--- src/rtl/piano_voice_tracker.sv ---
// PS/2 scan-code decoder that tracks up to NUM_CH held piano keys and drives
// one octave-shifted half-period count per voice channel.
module piano_voice_tracker #(
  parameter int NUM_CH   = 2,
  parameter int PERIOD_W = 18,
  parameter int OCT_MAX  = 2
) (
  input  logic                       clk,
  input  logic                       reset,
  input  logic [7:0]                 scan_code,
  input  logic                       scan_valid,
  output logic [NUM_CH*PERIOD_W-1:0] half_period,
  output logic [NUM_CH-1:0]          ch_active,
  output logic [1:0]                 octave
);

  localparam logic [1:0] OCT_TOP = 2'(OCT_MAX);

  typedef enum logic [1:0] {IDLE, BRK, EXT, EXT_BRK} state_t;

  state_t state, state_nxt;
  logic   make_ev, brk_ev;

  logic [NUM_CH-1:0]       ch_vld_p0, vld_nxt;
  logic [NUM_CH-1:0][2:0]  ch_idx_p0, idx_nxt;
  logic [1:0]              oct_p0, oct_nxt;

  logic [NUM_CH-1:0]       hit, free_oh;
  logic                    any_hit, free_found, key_mapped;
  logic [2:0]              key_idx;

  // Returns {mapped, key index} for a make/break code.
  function automatic logic [3:0] key_lookup(input logic [7:0] code);
    case (code)
      8'h1C:   return 4'b1_000;
      8'h1D:   return 4'b1_001;
      8'h1B:   return 4'b1_010;
      8'h23:   return 4'b1_011;
      8'h24:   return 4'b1_100;
      8'h2B:   return 4'b1_101;
      8'h2D:   return 4'b1_110;
      8'h2C:   return 4'b1_111;
      default: return 4'b0_000;
    endcase
  endfunction

  function automatic logic [17:0] base_period(input logic [2:0] idx);
    case (idx)
      3'd0:    return 18'd227273;
      3'd1:    return 18'd214592;
      3'd2:    return 18'd202429;
      3'd3:    return 18'd190840;
      3'd4:    return 18'd180505;
      3'd5:    return 18'd170068;
      3'd6:    return 18'd160722;
      default: return 18'd151515;
    endcase
  endfunction

  always_ff @(posedge clk or posedge reset) begin
    if (reset) state <= IDLE;
    else       state <= state_nxt;
  end

  always_comb begin
    state_nxt = state;
    make_ev   = 1'b0;
    brk_ev    = 1'b0;
    if (scan_valid) begin
      case (state)
        IDLE: begin
          if (scan_code == 8'hF0)      state_nxt = BRK;
          else if (scan_code == 8'hE0) state_nxt = EXT;
          else                         make_ev   = 1'b1;
        end
        BRK: begin
          if (scan_code == 8'hF0)      state_nxt = BRK;
          else if (scan_code == 8'hE0) state_nxt = EXT;
          else begin
            brk_ev    = 1'b1;
            state_nxt = IDLE;
          end
        end
        EXT: begin
          if (scan_code == 8'hF0) state_nxt = EXT_BRK;
          else                    state_nxt = IDLE;
        end
        default: state_nxt = IDLE;
      endcase
    end
  end

  always_comb begin
    {key_mapped, key_idx} = key_lookup(scan_code);
    hit        = '0;
    free_oh    = '0;
    free_found = 1'b0;
    for (int i = 0; i < NUM_CH; i++) begin
      hit[i] = ch_vld_p0[i] && (ch_idx_p0[i] == key_idx);
      if (!ch_vld_p0[i] && !free_found) begin
        free_oh[i] = 1'b1;
        free_found = 1'b1;
      end
    end
    any_hit = |hit;

    vld_nxt = ch_vld_p0;
    idx_nxt = ch_idx_p0;
    oct_nxt = oct_p0;
    // A key can live in at most one channel, so a break clears a single bit.
    if (brk_ev && key_mapped) vld_nxt = ch_vld_p0 & ~hit;
    if (make_ev && key_mapped && !any_hit) begin
      for (int i = 0; i < NUM_CH; i++) begin
        if (free_oh[i]) begin
          vld_nxt[i] = 1'b1;
          idx_nxt[i] = key_idx;
        end
      end
    end
    if (make_ev && scan_code == 8'h1A && oct_p0 != 2'd0)   oct_nxt = oct_p0 - 2'd1;
    if (make_ev && scan_code == 8'h22 && oct_p0 < OCT_TOP) oct_nxt = oct_p0 + 2'd1;
  end

  // Stage 0: channel table and octave register update on the sampling edge.
  always_ff @(posedge clk or posedge reset) begin
    if (reset) begin
      ch_vld_p0 <= '0;
      ch_idx_p0 <= '0;
      oct_p0    <= '0;
    end else begin
      ch_vld_p0 <= vld_nxt;
      ch_idx_p0 <= idx_nxt;
      oct_p0    <= oct_nxt;
    end
  end

  // Stage 1: registered per-channel tone outputs derived from the stage-0 state.
  always_ff @(posedge clk or posedge reset) begin
    if (reset) begin
      half_period <= '0;
      ch_active   <= '0;
      octave      <= '0;
    end else begin
      for (int i = 0; i < NUM_CH; i++) begin
        half_period[i*PERIOD_W +: PERIOD_W] <= ch_vld_p0[i] ?
          PERIOD_W'(base_period(ch_idx_p0[i]) >> oct_p0) : '0;
      end
      ch_active <= ch_vld_p0;
      octave    <= oct_p0;
    end
  end

endmodule

--- config.mk ---
export PLATFORM = ihp-sg13g2
export DESIGN_NAME = piano_voice_tracker
export DESIGN_NICKNAME = d
export VERILOG_FILES = /design/src/rtl/piano_voice_tracker.sv
export SDC_FILE = /design/constraint.sdc
export NUM_CORES = 1
export LEC_CHECK = 0
export BUFFER_PORTS_ARGS = -buffer_cell sg13g2_buf_2
export CAP_MARGIN = 20
export CORE_ASPECT_RATIO = 0.7
export CORE_MARGIN = 20
export CORE_UTILIZATION = 28
export CTS_BUF_LIST = sg13g2_buf_8
export CTS_CLUSTER_DIAMETER = 80
export CTS_CLUSTER_SIZE = 7
export DETAILED_ROUTE_END_ITERATION = 12
export SLEW_MARGIN = 40
export SYNTH_ARGS = -nofsm -noshare
export SYNTH_HDL_FRONTEND = slang
export SYNTH_SLANG_ARGS = --single-unit
--- constraint.sdc ---
create_clock -name clk -period 1.3 [get_ports clk]
set_clock_uncertainty 0.2 [all_clocks]
set_input_delay 0 -clock clk [delete_from_list [all_inputs] [get_ports clk]]
set_output_delay 0 -clock clk [all_outputs]
set_load 0.1 [all_outputs]
--- ihp-sg13g2_excerpts/config.mk ---
# Some lines of ihp-sg13g2/config.mk
# The design's config.mk overrides what is set with ?=.
export DONT_USE_CELLS += \
sg13g2_lgcp_1 \
sg13g2_sighold \
sg13g2_slgcp_1 \
sg13g2_dfrbp_2
export IO_PLACER_V ?= Metal2
export IO_PLACER_H ?= Metal3
export CORE_MARGIN ?= 17.5
export PLACE_DENSITY ?= 0.65
export MIN_ROUTING_LAYER    ?= Metal2
export MAX_ROUTING_LAYER    ?= Metal5
--- ihp-sg13g2_excerpts/tech.lef ---
# Some lines of ihp-sg13g2/lef/sg13g2_tech.lef
LAYER Metal1
  TYPE ROUTING ;
  DIRECTION HORIZONTAL ;
  PITCH 0.42 ;
  WIDTH 0.16 ;
END Metal1
LAYER Metal2
  TYPE ROUTING ;
  DIRECTION VERTICAL ;
  PITCH 0.48 ;
  WIDTH 0.20 ;
END Metal2
LAYER Metal3
  TYPE ROUTING ;
  DIRECTION HORIZONTAL ;
  PITCH 0.42 ;
  WIDTH 0.20 ;
END Metal3
LAYER Metal4
  TYPE ROUTING ;
  DIRECTION VERTICAL ;
  PITCH 0.48 ;
  WIDTH 0.20 ;
END Metal4
LAYER Metal5
  TYPE ROUTING ;
  DIRECTION HORIZONTAL ;
  PITCH 0.42 ;
  WIDTH 0.20 ;
END Metal5
# Some lines of ihp-sg13g2/lef/sg13g2_stdcell.lef
SITE CoreSite
  CLASS CORE ;
  SIZE 0.48 BY 3.78 ;
END CoreSite
--- ihp-sg13g2_excerpts/setRC.tcl ---
# Some lines of ihp-sg13g2/setRC.tcl
# kohm/um and pF/um, for estimates until the routed wires are extracted.
set_layer_rc -layer Metal2 -resistance 2.53519E-03 -capacitance 1.69121E-04
set_layer_rc -layer Metal3 -resistance 1.54329E-03 -capacitance 1.82832E-04
set_layer_rc -layer Metal4 -resistance 6.31424E-04 -capacitance 1.66454E-04
set_layer_rc -layer Metal5 -resistance 6.84051E-04 -capacitance 8.57431E-05
set_wire_rc -signal -resistance 2.07259E-03 -capacitance 1.73072E-04
set_wire_rc -clock -resistance 2.48603E-03 -capacitance 1.44812E-04
--- ihp-sg13g2_excerpts/cells.lib ---
/* An excerpt, not the whole library; the values are those that the flow read. It holds, for a
   selection of cell families, the type with the most total area after synthesis of the first run.
   Some cells of the worst setup path after layout of the first run are included. Delay tables are
   given for some arcs of that path, cut to the rows and columns near its slews and loads. Other
   cells, attributes and tables are omitted. */
/* ihp-sg13g2/lib/sg13g2_stdcell_typ_1p20V_25C.lib */
library (sg13g2_stdcell_typ_1p20V_25C) {
  delay_model : table_lookup;
  capacitive_load_unit (1,pf);
  leakage_power_unit : "1pW";
  time_unit : "1ns";
  voltage_unit : "1V";
  nom_temperature : 25;
  nom_voltage : 1.2;
  operating_conditions (sg13g2_stdcell_typ_1p20V_25C) {
    process : 1;
    temperature : 25;
    voltage : 1.2;
  }
  lu_table_template (TIMING_DELAY_7x7ds1) {
    variable_1 : input_net_transition;
    variable_2 : total_output_net_capacitance;
  }
  cell (sg13g2_a21oi_1) {
    area : 9.072;
    pin (Y) {
      direction : "output";
      function : "!((A1*A2)+B1)";
      timing () {
        related_pin : "A2";
        timing_sense : negative_unate;
        timing_type : combinational;
        cell_rise (TIMING_DELAY_7x7ds1) {
          index_1 ("0.0966, 0.174");
          index_2 ("0.001, 0.0234");
          values ( \
            "0.0831245, 0.219637", \
            "0.100136, 0.247476" \
          );
        }
      }
    }
    pin (A1) {
      direction : "input";
      capacitance : 0.00301392;
      rise_capacitance : 0.00298592;
      fall_capacitance : 0.00304192;
    }
    pin (A2) {
      direction : "input";
      capacitance : 0.00304949;
      rise_capacitance : 0.00309582;
      fall_capacitance : 0.00300316;
    }
    pin (B1) {
      direction : "input";
      capacitance : 0.00287829;
      rise_capacitance : 0.0029488;
      fall_capacitance : 0.00280779;
    }
  }
  cell (sg13g2_buf_2) {
    area : 9.072;
    pin (X) {
      direction : "output";
      function : "A";
      timing () {
        related_pin : "A";
        timing_sense : positive_unate;
        timing_type : combinational;
        cell_rise (TIMING_DELAY_7x7ds1) {
          index_1 ("0.0186, 0.0966, 0.174, 0.3294");
          index_2 ("0.001, 0.0468");
          values ( \
            "0.0560683, 0.126202", \
            "0.0935084, 0.164723", \
            "0.117733, 0.190429", \
            "0.152792, 0.229717" \
          );
        }
      }
    }
    pin (A) {
      direction : "input";
      capacitance : 0.00261926;
      rise_capacitance : 0.002663;
      fall_capacitance : 0.00257552;
    }
  }
  cell (sg13g2_buf_8) {
    area : 23.5872;
    pin (X) {
      direction : "output";
      function : "A";
      timing () {
        related_pin : "A";
        timing_sense : positive_unate;
        timing_type : combinational;
        cell_rise (TIMING_DELAY_7x7ds1) {
          index_1 ("0.0186, 0.0966, 0.174");
          index_2 ("0.001, 0.1872, 0.312");
          values ( \
            "0.0558704, 0.128711, 0.172578", \
            "0.0936785, 0.167695, 0.211413", \
            "0.118276, 0.194256, 0.23788" \
          );
        }
      }
    }
    pin (A) {
      direction : "input";
      capacitance : 0.00856578;
      rise_capacitance : 0.00870885;
      fall_capacitance : 0.00842272;
    }
  }
  cell (sg13g2_dfrbpq_1) {
    area : 48.9888;
    cell_leakage_power : 510.516;
    pin (Q) {
      direction : "output";
      function : "IQ";
    }
    pin (CLK) {
      direction : "input";
      capacitance : 0.00276968;
      rise_capacitance : 0.00296935;
      fall_capacitance : 0.00253673;
    }
    pin (D) {
      direction : "input";
      capacitance : 0.00141962;
      rise_capacitance : 0.00140953;
      fall_capacitance : 0.00142972;
    }
    pin (RESET_B) {
      direction : "input";
      capacitance : 0.00508666;
      rise_capacitance : 0.00509659;
      fall_capacitance : 0.00507838;
    }
    ff (IQ,IQN) {
      clear : "RESET_B'";
      clocked_on : "CLK";
      next_state : "D";
    }
  }
  cell (sg13g2_dfrbpq_2) {
    area : 50.8032;
    pin (Q) {
      direction : "output";
      function : "IQ";
      timing () {
        related_pin : "CLK";
        timing_sense : non_unate;
        timing_type : rising_edge;
        cell_rise (TIMING_DELAY_7x7ds1) {
          index_1 ("0.0186, 0.0966, 0.174");
          index_2 ("0.001, 0.0468, 0.078");
          values ( \
            "0.167479, 0.239245, 0.282804", \
            "0.205028, 0.276785, 0.320311", \
            "0.230715, 0.302456, 0.345941" \
          );
        }
      }
    }
    pin (CLK) {
      direction : "input";
      capacitance : 0.00277906;
      rise_capacitance : 0.00297907;
      fall_capacitance : 0.00254571;
    }
    pin (D) {
      direction : "input";
      capacitance : 0.00142328;
      rise_capacitance : 0.00141333;
      fall_capacitance : 0.00143324;
    }
    pin (RESET_B) {
      direction : "input";
      capacitance : 0.00513072;
      rise_capacitance : 0.00514108;
      fall_capacitance : 0.00512209;
    }
    ff (IQ,IQN) {
      clear : "RESET_B'";
      clocked_on : "CLK";
      next_state : "D";
    }
  }
  cell (sg13g2_nand2_1) {
    area : 7.2576;
    cell_leakage_power : 81.2456;
    pin (Y) {
      direction : "output";
      function : "!(A*B)";
    }
    pin (A) {
      direction : "input";
      capacitance : 0.00288593;
      rise_capacitance : 0.00292764;
      fall_capacitance : 0.00284422;
    }
    pin (B) {
      direction : "input";
      capacitance : 0.00297812;
      rise_capacitance : 0.00309603;
      fall_capacitance : 0.0028602;
    }
  }
  cell (sg13g2_nand4_1) {
    area : 10.8864;
    pin (Y) {
      direction : "output";
      function : "!(A*B*C*D)";
      timing () {
        related_pin : "B";
        timing_sense : negative_unate;
        timing_type : combinational;
        cell_fall (TIMING_DELAY_7x7ds1) {
          index_1 ("0.0186, 0.0966");
          index_2 ("0.001, 0.0234");
          values ( \
            "0.0712232, 0.249198", \
            "0.0971045, 0.281225" \
          );
        }
      }
    }
    pin (A) {
      direction : "input";
      capacitance : 0.00287103;
      rise_capacitance : 0.00290247;
      fall_capacitance : 0.00283958;
    }
    pin (B) {
      direction : "input";
      capacitance : 0.00301034;
      rise_capacitance : 0.00310698;
      fall_capacitance : 0.00291369;
    }
    pin (C) {
      direction : "input";
      capacitance : 0.00302907;
      rise_capacitance : 0.00313842;
      fall_capacitance : 0.00291972;
    }
    pin (D) {
      direction : "input";
      capacitance : 0.00299934;
      rise_capacitance : 0.00312127;
      fall_capacitance : 0.00287742;
    }
  }
  cell (sg13g2_nor2b_2) {
    area : 12.7008;
    pin (Y) {
      direction : "output";
      function : "!(A+!B_N)";
      timing () {
        related_pin : "B_N";
        timing_sense : positive_unate;
        timing_type : combinational;
        cell_rise (TIMING_DELAY_7x7ds1) {
          index_1 ("0.0186, 0.0966");
          index_2 ("0.001, 0.0468, 0.078");
          values ( \
            "0.0785573, 0.213982, 0.30378", \
            "0.116584, 0.252127, 0.34221" \
          );
        }
      }
    }
    pin (A) {
      direction : "input";
      capacitance : 0.00567165;
      rise_capacitance : 0.00582798;
      fall_capacitance : 0.00551533;
    }
    pin (B_N) {
      direction : "input";
      capacitance : 0.00268047;
      rise_capacitance : 0.00272502;
      fall_capacitance : 0.00263592;
    }
  }
  cell (sg13g2_o21ai_1) {
    area : 9.072;
    cell_leakage_power : 126.64;
    pin (Y) {
      direction : "output";
      function : "!((A1+A2)*B1)";
    }
    pin (A1) {
      direction : "input";
      capacitance : 0.00337155;
      rise_capacitance : 0.00346418;
      fall_capacitance : 0.00327892;
    }
    pin (A2) {
      direction : "input";
      capacitance : 0.0033406;
      rise_capacitance : 0.00352754;
      fall_capacitance : 0.00315366;
    }
    pin (B1) {
      direction : "input";
      capacitance : 0.00320963;
      rise_capacitance : 0.00329962;
      fall_capacitance : 0.00311964;
    }
  }
  cell (sg13g2_or2_1) {
    area : 9.072;
    pin (X) {
      direction : "output";
      function : "(A+B)";
      timing () {
        related_pin : "B";
        timing_sense : positive_unate;
        timing_type : combinational;
        cell_rise (TIMING_DELAY_7x7ds1) {
          index_1 ("0.0186, 0.0966, 0.174");
          index_2 ("0.001, 0.0234");
          values ( \
            "0.0521907, 0.117816", \
            "0.0863646, 0.152687", \
            "0.107793, 0.174958" \
          );
        }
      }
    }
    pin (A) {
      direction : "input";
      capacitance : 0.00246875;
      rise_capacitance : 0.0024593;
      fall_capacitance : 0.00247819;
    }
    pin (B) {
      direction : "input";
      capacitance : 0.00229712;
      rise_capacitance : 0.00234896;
      fall_capacitance : 0.00224527;
    }
  }
}
# Word level (Yosys, flattened, before mapping)
# Cells that the tools add are included.
# word_totals
register_bits	52
in_bits	11
output_inout_bits	40
word_cells	90
# classes
addsub	2
magnitude_cmp	1
n_eq_ne	29
shift	2
muxes	24
bitwise	3
reduce_logical	21
# ops
op	n
one-hot mux 17 bit (7 select lines)	2
equality test 8 x 6 -> 1 bit (second input constant)	6
two-way mux 18 bit	2
right shift 18 x 2 -> 18 bit	2
equality test 8 x 5 -> 1 bit (second input constant)	4
one-hot mux 4 bit (8 select lines)	1
equality test 3 bit (second input constant)	6
two-way mux 2 bit	9
equality test 8 bit (second input constant)	2
equality test 3 x 2 -> 1 bit (second input constant)	4
logical AND 1 bit	10
two-way mux 1 bit	9
equality test 3 x 1 -> 1 bit (second input constant)	2
equality test 3 bit	2
zero test 3 bit	2
one-hot mux 2 bit (3 select lines)	1
AND reduction 2 bit	3
nonzero test 2 bit	2
inequality test 3 bit (second input constant)	1
adder 2 x 1 -> 2 bit (second input constant)	1
bitwise AND 2 bit	1
equality test 2 x 1 -> 1 bit (second input constant)	1
equality test 2 bit (second input constant)	1
zero test 1 bit	2
6 further kinds	6

# Logic depth before layout (Yosys ltp)
# Gate-level depths: netlist of the first run.
# logic_depth
ltp_word	9
ltp_mapped	8

# Worst setup path after synthesis of the first run
# Ideal clock, no wire load.
# synth_path
kind	input-to-reg
from	in scan_code[3]
to	reg ch_idx_p0[1] (netlist name)
setup_time_ns	0.122
arrival_time_ns	1.093
path_slack_ns	-0.115
path_stages	7
path_buffers	1
cell_sequence	buf_16 nand2b_1 a22oi_1 mux2_1 or4_1 o21ai_1 mux2_1
# synth_between
elab_chain_len	8
# synth_lines
item	line_no	source
start, declared	10	input logic [7:0] scan_code,
equality test 8 x 6 -> 1 bit (tied with other cells)	34	case (code)
one-hot mux 4 bit (8 select lines) / two-way mux 1 bit (equally long branches)	34, 73	
equality test 3 bit / two-way mux 1 bit (equally long branches)	--	
logical AND 1 bit / two-way mux 1 bit (equally long branches)	99, 70	
OR reduction 2 bit / two-way mux 1 bit (equally long branches)	105, 69	
zero test 1 bit / logical AND 1 bit (equally long branches)	112	if (make_ev && key_mapped && !any_hit) begin
logical AND 1 bit	112	
AND reduction 2 bit (no line)	--	
end signal, assigned	132	ch_idx_p0 <= idx_nxt;
end, declared	25	logic [NUM_CH-1:0][2:0] ch_idx_p0, idx_nxt;
# Parallel ways exist; a longest one is shown, timed or not.
# A chain may end at the register's enable or synchronous reset.

# Worst setup path in the final report of the first run
# layout_path
from	reg ch_idx_p0[1] (netlist name)
to	reg half_period[11]
# layout_between
elab_chain_len	4
# layout_lines
item	line_no	source
equality test 3 bit (tied with other cells)	48	case (idx)
one-hot mux 17 bit (7 select lines) (*)	48	
right shift 18 x 2 -> 18 bit (*)	146	PERIOD_W'(base_period(ch_idx_p0[i]) >> oct_p0) : '0;
two-way mux 18 bit (*)	145	half_period[i*PERIOD_W +: PERIOD_W] <= ch_vld_p0[i] ?
end signal, assigned by index	145	
end, declared	12	output logic [NUM_CH*PERIOD_W-1:0] half_period,
# Mark *: on every way between the ends. The rest lies on a longest branch, timed or not.

# The excerpt's cells in the synthesized netlist of the first run
# synth_cells_by_type
cell_type	n	area_um2
dfrbpq_1	52	2547.4
o21ai_1	63	571.5
nand2_1	60	435.5
a21oi_1	46	417.3
buf_8	4	94.3
or2_1	9	81.6
buf_2	5	45.4
nor2b_2	2	25.4
nand4_1	2	21.8
types not in the excerpt (23)	248	2412.7
all cells	491	6652.9

# Cell delays on the worst setup path of the routed design of the first run
# Extracted parasitics: loads include the wires, and delays are computed at the effective capacitance, not at the whole load.
# layout_path_start
kind	reg-to-reg
launch_clk_at_ns	0.1801
# layout_arcs
cell_type	arc	edge_in_out	wire_delay_in_ns	in_slew_ns	load_pF	cell_delay_ns
dfrbpq_2	CLK->Q	rise->rise	0.0000	0.0315	0.0261	0.2128
buf_8	A->X	rise->rise	0.0005	0.0644	0.0128	0.0827
nor2b_2	B_N->Y	rise->rise	0.0000	0.0221	0.0220	0.1421
buf_2	A->X	rise->rise	0.0002	0.1078	0.0086	0.1088
or2_1	B->X	rise->rise	0.0001	0.0325	0.0100	0.0846
or2_1	B->X	rise->rise	0.0001	0.0506	0.0055	0.0794
nand4_1	B->Y	rise->fall	0.0000	0.0339	0.0097	0.1456
a21oi_1	A2->Y	fall->rise	0.0002	0.1532	0.0050	0.1215
# layout_path_end
arrival_time_ns	1.1589
t_required_ns	1.1474
path_slack_ns	-0.0115

==> run metrics, run 1 <==
status finished, violations left; failing checks negative setup slack; Critical Path Most Common Cell or2_1; Metal2 Wirelength 8760 µm; Overflow after GRT 0; Final Cell Area 8790 µm²; Metal4 wire length 772 µm; Min-Delay Path Class reg2reg; Post-Route Setup TNS -0.0471 ns; Syn Area/Cell 13.6 µm²; wire length per cell 25.1 µm; maximum VDD drop 0.00972 V; Post-synth top cells 63 x o21ai_1, 60 x nand2_1, 57 x nor2_1; max-fanout violation count 0; FF-to-FF path depth 7; critical-path cell list buf_8 > nor2b_2 > buf_2 > or2_1 > or2_1 > nand4_1 > a21oi_1; post-synth top area cell dfrbpq_1; Final Util 0.383; Worst-path clk slew 0.03 ns; Max Slew Vio Count 0; final hold vios 0; RePlAce Congestion 0.519; Synth Instances 491; footprint of the multi-input gates 3660 µm²; Worst setup SP type register; Placed Instances 677; Metal3 routed WL 8190 µm; fillers 1,504; Routed Antenna Nets 0; Tap Count 0; layout net count 715; CP max-delay cell dfrbpq_2; Post-route DRC 0; Global Route Usage Sum 0.0610; clk sink count 52; I/O pin total 51; type of the worst setup path reg2reg; Power Total 4.42 mW; DR vias 4,375; Yosys warnings 1; vias in the first global route 4,274; final setup violation count 6; first-pass GRT wire length 27,300 µm; RSZ-0062 raised after global routing yes; max_cap viols 0; Die X-Extent 224 µm; root buf cell buf_8; top-count cell post-synth o21ai_1; Core Region 22,900 µm²; Final period util 1.01; Synth cell types 32; Sequential cell area 2550 µm²; Iteration-0 DRC Markers 280; Via-to-Cell Ratio 6.20; post-synth top area share 0.383; CTS Buf Count 9; area grow syn2layout 32.2%; TritonCTS clock tree done; final non-filler cell total 706; initial antenna violation count 0; synthesized area 6650 µm²; synthesized net count 502; critical-path maximum fanout 4; worst slew pin tran 0.286 ns; synthesis-stage register bit count 52; die area 37,900 µm²; Max Freq 0.763 GHz; Clock Tree Buf Depth 2; DP HPWL 13,900 µm; Pre-antenna DRT Iters 4; register area share after synthesis 0.383; Cell Rows 33; Die Height 169 µm; worst hold path stage count 0; placed inst area 8150 µm²; htree depth 3; CP required 1.15 ns; diodes inserted 0; CP Data Arrival Time 1.16 ns; largest net degree at the start of global routing 9; port buffer count 50; largest stage delay on the critical path 0.21 ns; relative slew slack 0.886; Pleak 927 nW; DP Worst Slack -0.160 ns; Pwr Density 503 nW/µm²; Primary FF master, synth dfrbpq_1; initial core utilization 0.290; Fin Hold WS 0.0710 ns; crit end category register; Final WS setup -0.0115 ns; fin crit period 1.31 ns; Routed WL 17,700 µm; clock latency at the later pin of the worst-skew pair 0.18 ns; top cells by area, synth dfrbpq_1 38%, o21ai_1 8.6%, nand2_1 6.5%; fraction of layout cells with a size suffix above 1 0.214
-- routing by layer --
metal / vias up / share of wire / global-route usage
Metal2: 2014 / 0.49 / 0.145
Metal1: 2189 / - / -
Metal5: - / 0.00096 / 0
Metal4: 2 / 0.044 / 0.000589
Metal3: 170 / 0.46 / 0.103
-- worst paths after layout --
path / start / to / slack, ns
setup / recovery: ch_idx_p0[1] / half_period[11] / -0.01
hold / removal: ch_vld_p0[1] / ch_active[1] / 0.07
setup reg to reg: ch_idx_p0[1] / half_period[11] / -0.01
hold reg to reg: ch_vld_p0[1] / ch_active[1] / 0.07
max in group asynchronous: reset / half_period[32] / 0.20
min in group asynchronous: reset / half_period[14] / 0.27
-- cells by family (layout without fill, tap and decap cells) --
| logic type | count (synthesis) | in the layout | share of synthesized area |
|---|---|---|---|
| mux | 7 | 7 | 0.0191 |
| flops | 52 | 52 | 0.383 |
| buf+inv | 60 | 275 | 0.0837 |
| compound gates | 153 | 153 | 0.234 |
| simple gates | 218 | 218 | 0.278 |
| xor+xnor | 1 | 1 | 0.00218 |
-- area by class of cell --
cell class | count | share of cell area
Multi-Input combinational cell | 379 | 0.416
Sequential cell | 52 | 0.291
Timing Repair Buffer | 247 | 0.257
Clock buffer | 9 | 0.0241
Inverter | 15 | 0.00991
Clock inverter | 4 | 0.00248
-- repair_timing --
action                                 CTS  global route
gates resized for setup                 16            39
hold buffers                             5             0
endpoints found under the hold margin    5             0
setup buffers                            0            14
setup endpoints to repair               20            36
pin swaps                                3            24
-- power by group --
group,internal [mW],switching [mW]
clock,0.519,0.411
combinational,0.282,0.815
sequential,2.36,0.0319
-- critical path, delay by kind of cell (launching register included) --
family / cells / cell delay, ns
AO/OA/AOI/OAI: 1 / 0.12
flip-flops: 1 / 0.21
AND/OR/NAND/NOR: 4 / 0.45
buffers and inverters: 2 / 0.19
-- layout by cell type, fill, tap and decap left out, types with 4 or more instances in the layout --
cell type / count
nor2_1: 53
nor2b_2: 6
a21o_1: 11
buf_2: 89
or2_1: 9
nor2_2: 7
a22oi_1: 13
mux2_1: 7
and2_1: 7
a221oi_1: 19
o21ai_1: 63
inv_1: 16
buf_1: 135
nand2b_1: 12
buf_4: 4
nand3_1: 18
dlygate4sd3_1: 4
dfrbpq_1: 48
nand3b_1: 4
a21oi_1: 45
nand2_1: 55
and3_1: 4
nor3_1: 17
buf_8: 23
dfrbpq_2: 4
nand2_2: 5
nor2b_1: 5
-- flip-flops by register name, summed over array words and instances, names as in the netlist --
name / count
half_period: 36
ch_idx_p0: 6
state: 2
ch_active: 2
octave: 2
oct_p0: 2
ch_vld_p0: 2
(Power assumes the default switching activity.)
==> run 2: changes to the inputs <==
REMOVE_ABC_BUFFERS = 1   (was default)
SKIP_LAST_GASP = 1   (was default)
==> run 2 against run 1 <==
The run still ends with negative setup slack unresolved. Clock power increased by 0.5%. Power decreased by 0.39%. Maximum frequency decreased by 2.7%. Sequential power about the same. Non-clock buffer count increased by 10. First-iteration DRC count decreased by 1.4%. Sequential share of layout area increased by 0.11 points. Largest cell class unchanged. Largest power group unchanged.
==> run metrics, run 2 (same netlist as run 1, synthesis figures left out) <==
status finished, violations left; failing checks negative setup slack; Global Route Usage Sum 0.0613; initial core utilization 0.290; first-pass GRT wire length 27,300 µm; Pleak 923 nW; Die Height 169 µm; Tap Count 0; die area 37,900 µm²; RR Startpoint ch_idx_p0[5]; TritonCTS clock tree done; clk sink count 52; relative slew slack 0.904; max-fanout violation count 0; RePlAce Congestion 0.547; Sw Pwr 1.25 mW; Power Total 4.40 mW; Post-Route Setup TNS -0.127 ns; worst slew pin tran 0.240 ns; final hold vios 0; layout net count 725; switching share of total power 0.285; diodes inserted 0; Metal2 Wirelength 8040 µm; RSZ-0062 raised after global routing yes; Comb power frac 0.244; Core Region 22,900 µm²; vias in the first global route 4,454; Routed WL 17,800 µm; R2R Setup Slk -0.04 ns; fin crit period 1.35 ns; placed inst area 8160 µm²; Final period util 1.04; final non-filler cell total 716; Max Slew Vio Count 0; critical-path maximum fanout 5; Max Freq 0.742 GHz; Overflow after GRT 0; port buffer count 50; wire length per cell 24.9 µm; Metal4 wire length 554 µm; Iteration-0 DRC Markers 276; CP Data Arrival Time 1.21 ns; Worst-path clk slew 0.03 ns; Sequential cell area 2560 µm²; Metal3 routed WL 9110 µm; fillers 1,510; Clock power frac 0.213; footprint of the multi-input gates 3670 µm²; DP Worst Slack -0.249 ns; Min-Delay Path Class in2async; Routed Antenna Nets 0; Cell Rows 33; fraction of layout cells with a size suffix above 1 0.218; top routing layer in use Metal5; Clock Tree Buf Depth 2; CP required 1.16 ns; Pwr Density 502 nW/µm²; max_cap viols 0; DR vias 4,339; crit end category register; initial antenna violation count 0; worst r2r dst ch_idx_p0[0]; largest net degree at the start of global routing 9; share of total power in sequential cells 0.543; max reg flops 36; Final Cell Area 8770 µm²; Regs by FF count half_period (36), ch_idx_p0 (6); most common cell after layout, fill and taps aside buf_1; root buf cell buf_8; CTS Buf Count 9; Placed Instances 691; final setup violation count 3; clock latency at the later pin of the worst-skew pair 0.18 ns; Pre-antenna DRT Iters 4; area grow syn2layout 31.9%; htree depth 3; most frequent cells in the layout 148 x buf_1, 90 x buf_2, 63 x o21ai_1, 56 x nand2_1, 47 x nor2_1; DP HPWL 14,300 µm; maximum VDD drop 0.00984 V; Biggest register half_period; Power Internal 3.15 mW; Via-to-Cell Ratio 6.06; Worst setup SP type input port; I/O pin total 51; FF-to-FF path depth 6; Die X-Extent 224 µm; type of the worst setup path in2reg; Post-route DRC 0; Final WS setup -0.0482 ns
-- run 2: timing repair --
item | in CTS | in global routing
gates resized for setup | 15 | 49
hold endpoints to repair | 2 | 0
setup buffers | 4 | 5
endpoints found under the setup margin | 27 | 41
pin swaps | 5 | 15
hold buffers | 3 | 0
-- run 2: worst max path at each step --
stage            startpoint         endpoint  slack, ns  cells past startpoint
2_1_floorplan     oct_p0[0]  half_period[33]      -0.73                      6
3_3_place_gp   scan_code[6]     ch_idx_p0[3]      -0.12                      8
3_5_place_dp   scan_code[3]     ch_idx_p0[0]      -0.25                      9
4_1_cts        ch_idx_p0[4]     ch_idx_p0[0]      -0.04                      7
5_1_grt        ch_idx_p0[4]     ch_idx_p0[2]      -0.08                      7
6_report       scan_code[3]     ch_idx_p0[0]      -0.05                      8
-- run 2: power groups by stage --
| stage | clock [mW] | combinational (mW) | sequential [mW] |
|---|---|---|---|
| 2_1_floorplan | 0 | 0.216 | 2.92 |
| 3_3_place_gp | 0 | 1.04 | 2.41 |
| 3_5_place_dp | 0 | 1.06 | 2.41 |
| 4_1_cts | 0.960 | 1.07 | 2.39 |
| 5_1_grt | 1.02 | 1.14 | 2.40 |
| 6_report | 0.936 | 1.08 | 2.39 |
-- run 2: through the flow --
step / util / hold WS [ns]
floorplan: - / -0.126
global placement: 0.356 / 0.0488
finish: 0.383 / 0.00284
global route: 0.383 / 0.0174
detailed placement: 0.356 / 0.0596
CTS: 0.372 / 0.00889
-- run 2: per-layer routing --
metal,GRT usage,vias to the layer above
Metal1,-,2206
Metal5,0.000545,-
Metal2,0.129,2003
Metal3,0.116,124
Metal4,0.000354,6
-- run 2: final cells by class --
| cell class | instances | area share |
|---|---|---|
| multi-input combinational | 379 | 0.419 |
| sequential | 52 | 0.292 |
| timing repair buffer | 257 | 0.253 |
| clock buffer | 9 | 0.0242 |
| inverter | 15 | 0.0103 |
| clock inverter | 4 | 0.00248 |
-- run 2: critical path, stage by stage --
cell and delay [ns]:
buf_2 0.09, nand2b_1 0.11, a22oi_1 0.17, mux2_1 0.21, or4_1 0.23, o21ai_1 0.11
buf_2 0.13, mux2_1 0.16
==> run 3: changes to the inputs <==
PLACE_DENSITY = 0.51   (was default)
==> run 3 against run 2 <==
The run still ends with negative setup slack unresolved. Wire length decreased by 0.25%. First-iteration DRC count fell by 38%. Cell area hardly changed. Count of clock-buffer cells in the layout unchanged. Critical path depth is 1 lower. Worst setup slack better by 0.025 ns. Register-to-register slack better by 0.02 ns. Clock power barely moved. Core utilization hardly changed. Largest cell class unchanged.
==> run metrics, run 3 (same netlist as run 1, synthesis figures left out) <==
status finished, violations left; failing checks negative setup slack; Clock power frac 0.212; clock latency at the later pin of the worst-skew pair 0.18 ns; Max Slew Vio Count 0; max_cap viols 0; Pleak 921 nW; most common cell after layout, fill and taps aside buf_1; area grow syn2layout 31.8%; layout net count 710; relative slew slack 0.893; root buf cell buf_8; diodes inserted 0; Worst-path clk slew 0.03 ns; port buffer count 50; RePlAce Congestion 0.524; Power Internal 3.16 mW; Core Region 22,900 µm²; DP Worst Slack -0.153 ns; CP Data Arrival Time 1.19 ns; Fin Hold WS 0.0222 ns; largest stage delay on the critical path 0.23 ns; Sw Pwr 1.26 mW; initial core utilization 0.290; Overflow after GRT 0; CP max-delay cell or4_1; htree depth 3; Clock Tree Buf Depth 2; crit end category register; CP required 1.17 ns; fraction of layout cells with a size suffix above 1 0.233; final setup violation count 3; Pwr Density 503 nW/µm²; wire length per cell 25.3 µm; Die X-Extent 224 µm; max reg flops 36; most frequent cells in the layout 132 x buf_1, 86 x buf_2, 63 x o21ai_1, 53 x nand2_1, 50 x nor2_1; Regs by FF count half_period (36), ch_idx_p0 (6); Final WS setup -0.0236 ns; critical-path maximum fanout 4; Cell Rows 33; Final Cell Area 8770 µm²; initial antenna violation count 0; Comb power frac 0.245; share of total power in sequential cells 0.543; maximum VDD drop 0.00730 V; Power Total 4.41 mW; Worst setup SP type register; Via-to-Cell Ratio 6.04; Critical Path Most Common Cell o21ai_1; I/O pin total 51; die area 37,900 µm²; DR vias 4,233; first-pass GRT wire length 27,600 µm; Final period util 1.02; Min-Delay Path Class in2reg; critical-path cell list buf_1 > inv_2 > o21ai_1 > or4_1 > o21ai_1 > buf_2 > mux2_1; Post-route DRC 0; Global Route Usage Sum 0.0623; clk sink count 52; TritonCTS clock tree done; Iteration-0 DRC Markers 172; Max Freq 0.756 GHz; Routed WL 17,800 µm; Tap Count 0; DP HPWL 14,100 µm; fin crit period 1.32 ns; final hold vios 0; vias in the first global route 4,381; worst slew pin tran 0.268 ns; CTS Buf Count 9; Biggest register half_period; Routed Antenna Nets 0; max-fanout violation count 0; type of the worst setup path reg2reg; Die Height 169 µm; switching share of total power 0.285; Final Util 0.382; RSZ-0062 raised after global routing yes; placed inst area 8180 µm²; Pre-antenna DRT Iters 4; largest net degree at the start of global routing 9
## run 3: changes by cell type in the layout (fill, tap and decap cells not counted), sizes merged
| cell | previous run | this run |
|---|---|---|
| buf | 263 | 248 |
## run 3: path summary, 6_finish.rpt
check	start	to	slack, ns	cells past startpoint
max in group asynchronous	reset	ch_active[1]	0.55	4
max reg2reg	ch_idx_p0[5]	ch_idx_p0[0]	-0.02	7
min in group asynchronous	reset	half_period[23]	0.03	2
max	ch_idx_p0[5]	ch_idx_p0[0]	-0.02	7
min reg2reg	ch_vld_p0[0]	ch_vld_p0[0]	0.15	2
min	scan_code[6]	state[1]	0.02	7
## run 3: cell type report
class / instances / area (µm²)
Sequential cell: 52 / 2560
Timing Repair Buffer: 242 / 2190
Clock inverter: 4 / 21.8
Fill cell: 1537 / 14200
Clock buffer: 9 / 212
Inverter: 15 / 88.9
Multi-Input combinational cell: 379 / 3700
## run 3: per-stage QoR
stage	TNS, ns	std cells
detailed placement	-1.67	680
CTS	-0.0396	697
global placement	-1.41	680
floorplan	-19.36	446
global route	-0.680	701
finish	-0.0702	701
## run 3: per-layer routing
layer | wire length [µm] | vias up | GRT usage
Metal3 | 9490 | 80 | 0.120
Metal1 | - | 2179 | -
Metal5 | 32 | - | 0
Metal4 | 291 | 4 | 0
Metal2 | 7950 | 1970 | 0.130
## run 3: what timing repair did
action	4_1_cts	5_1_grt
setup buffers	1	4
resized for setup	14	53
hold buffers	3	0
pin swaps	5	13
endpoints found under the hold margin	2	0
endpoints found under the setup margin	27	39
## run 3: critical path, delay by kind of cell (launching register included)
family	cells	cell delay [ns]
DFF	1	0.20
buffers and inverters	3	0.24
AOI/OAI and AO/OA	2	0.18
and+or+nand+nor	1	0.23
muxes	1	0.15
## run 3: power groups by stage
stage	sequential [mW]	clock [mW]	combinational [mW]
2_1_floorplan	2.92	0	0.216
3_3_place_gp	2.41	0	1.06
3_5_place_dp	2.41	0	1.07
4_1_cts	2.39	0.959	1.08
5_1_grt	2.40	1.03	1.15
6_report	2.39	0.937	1.08
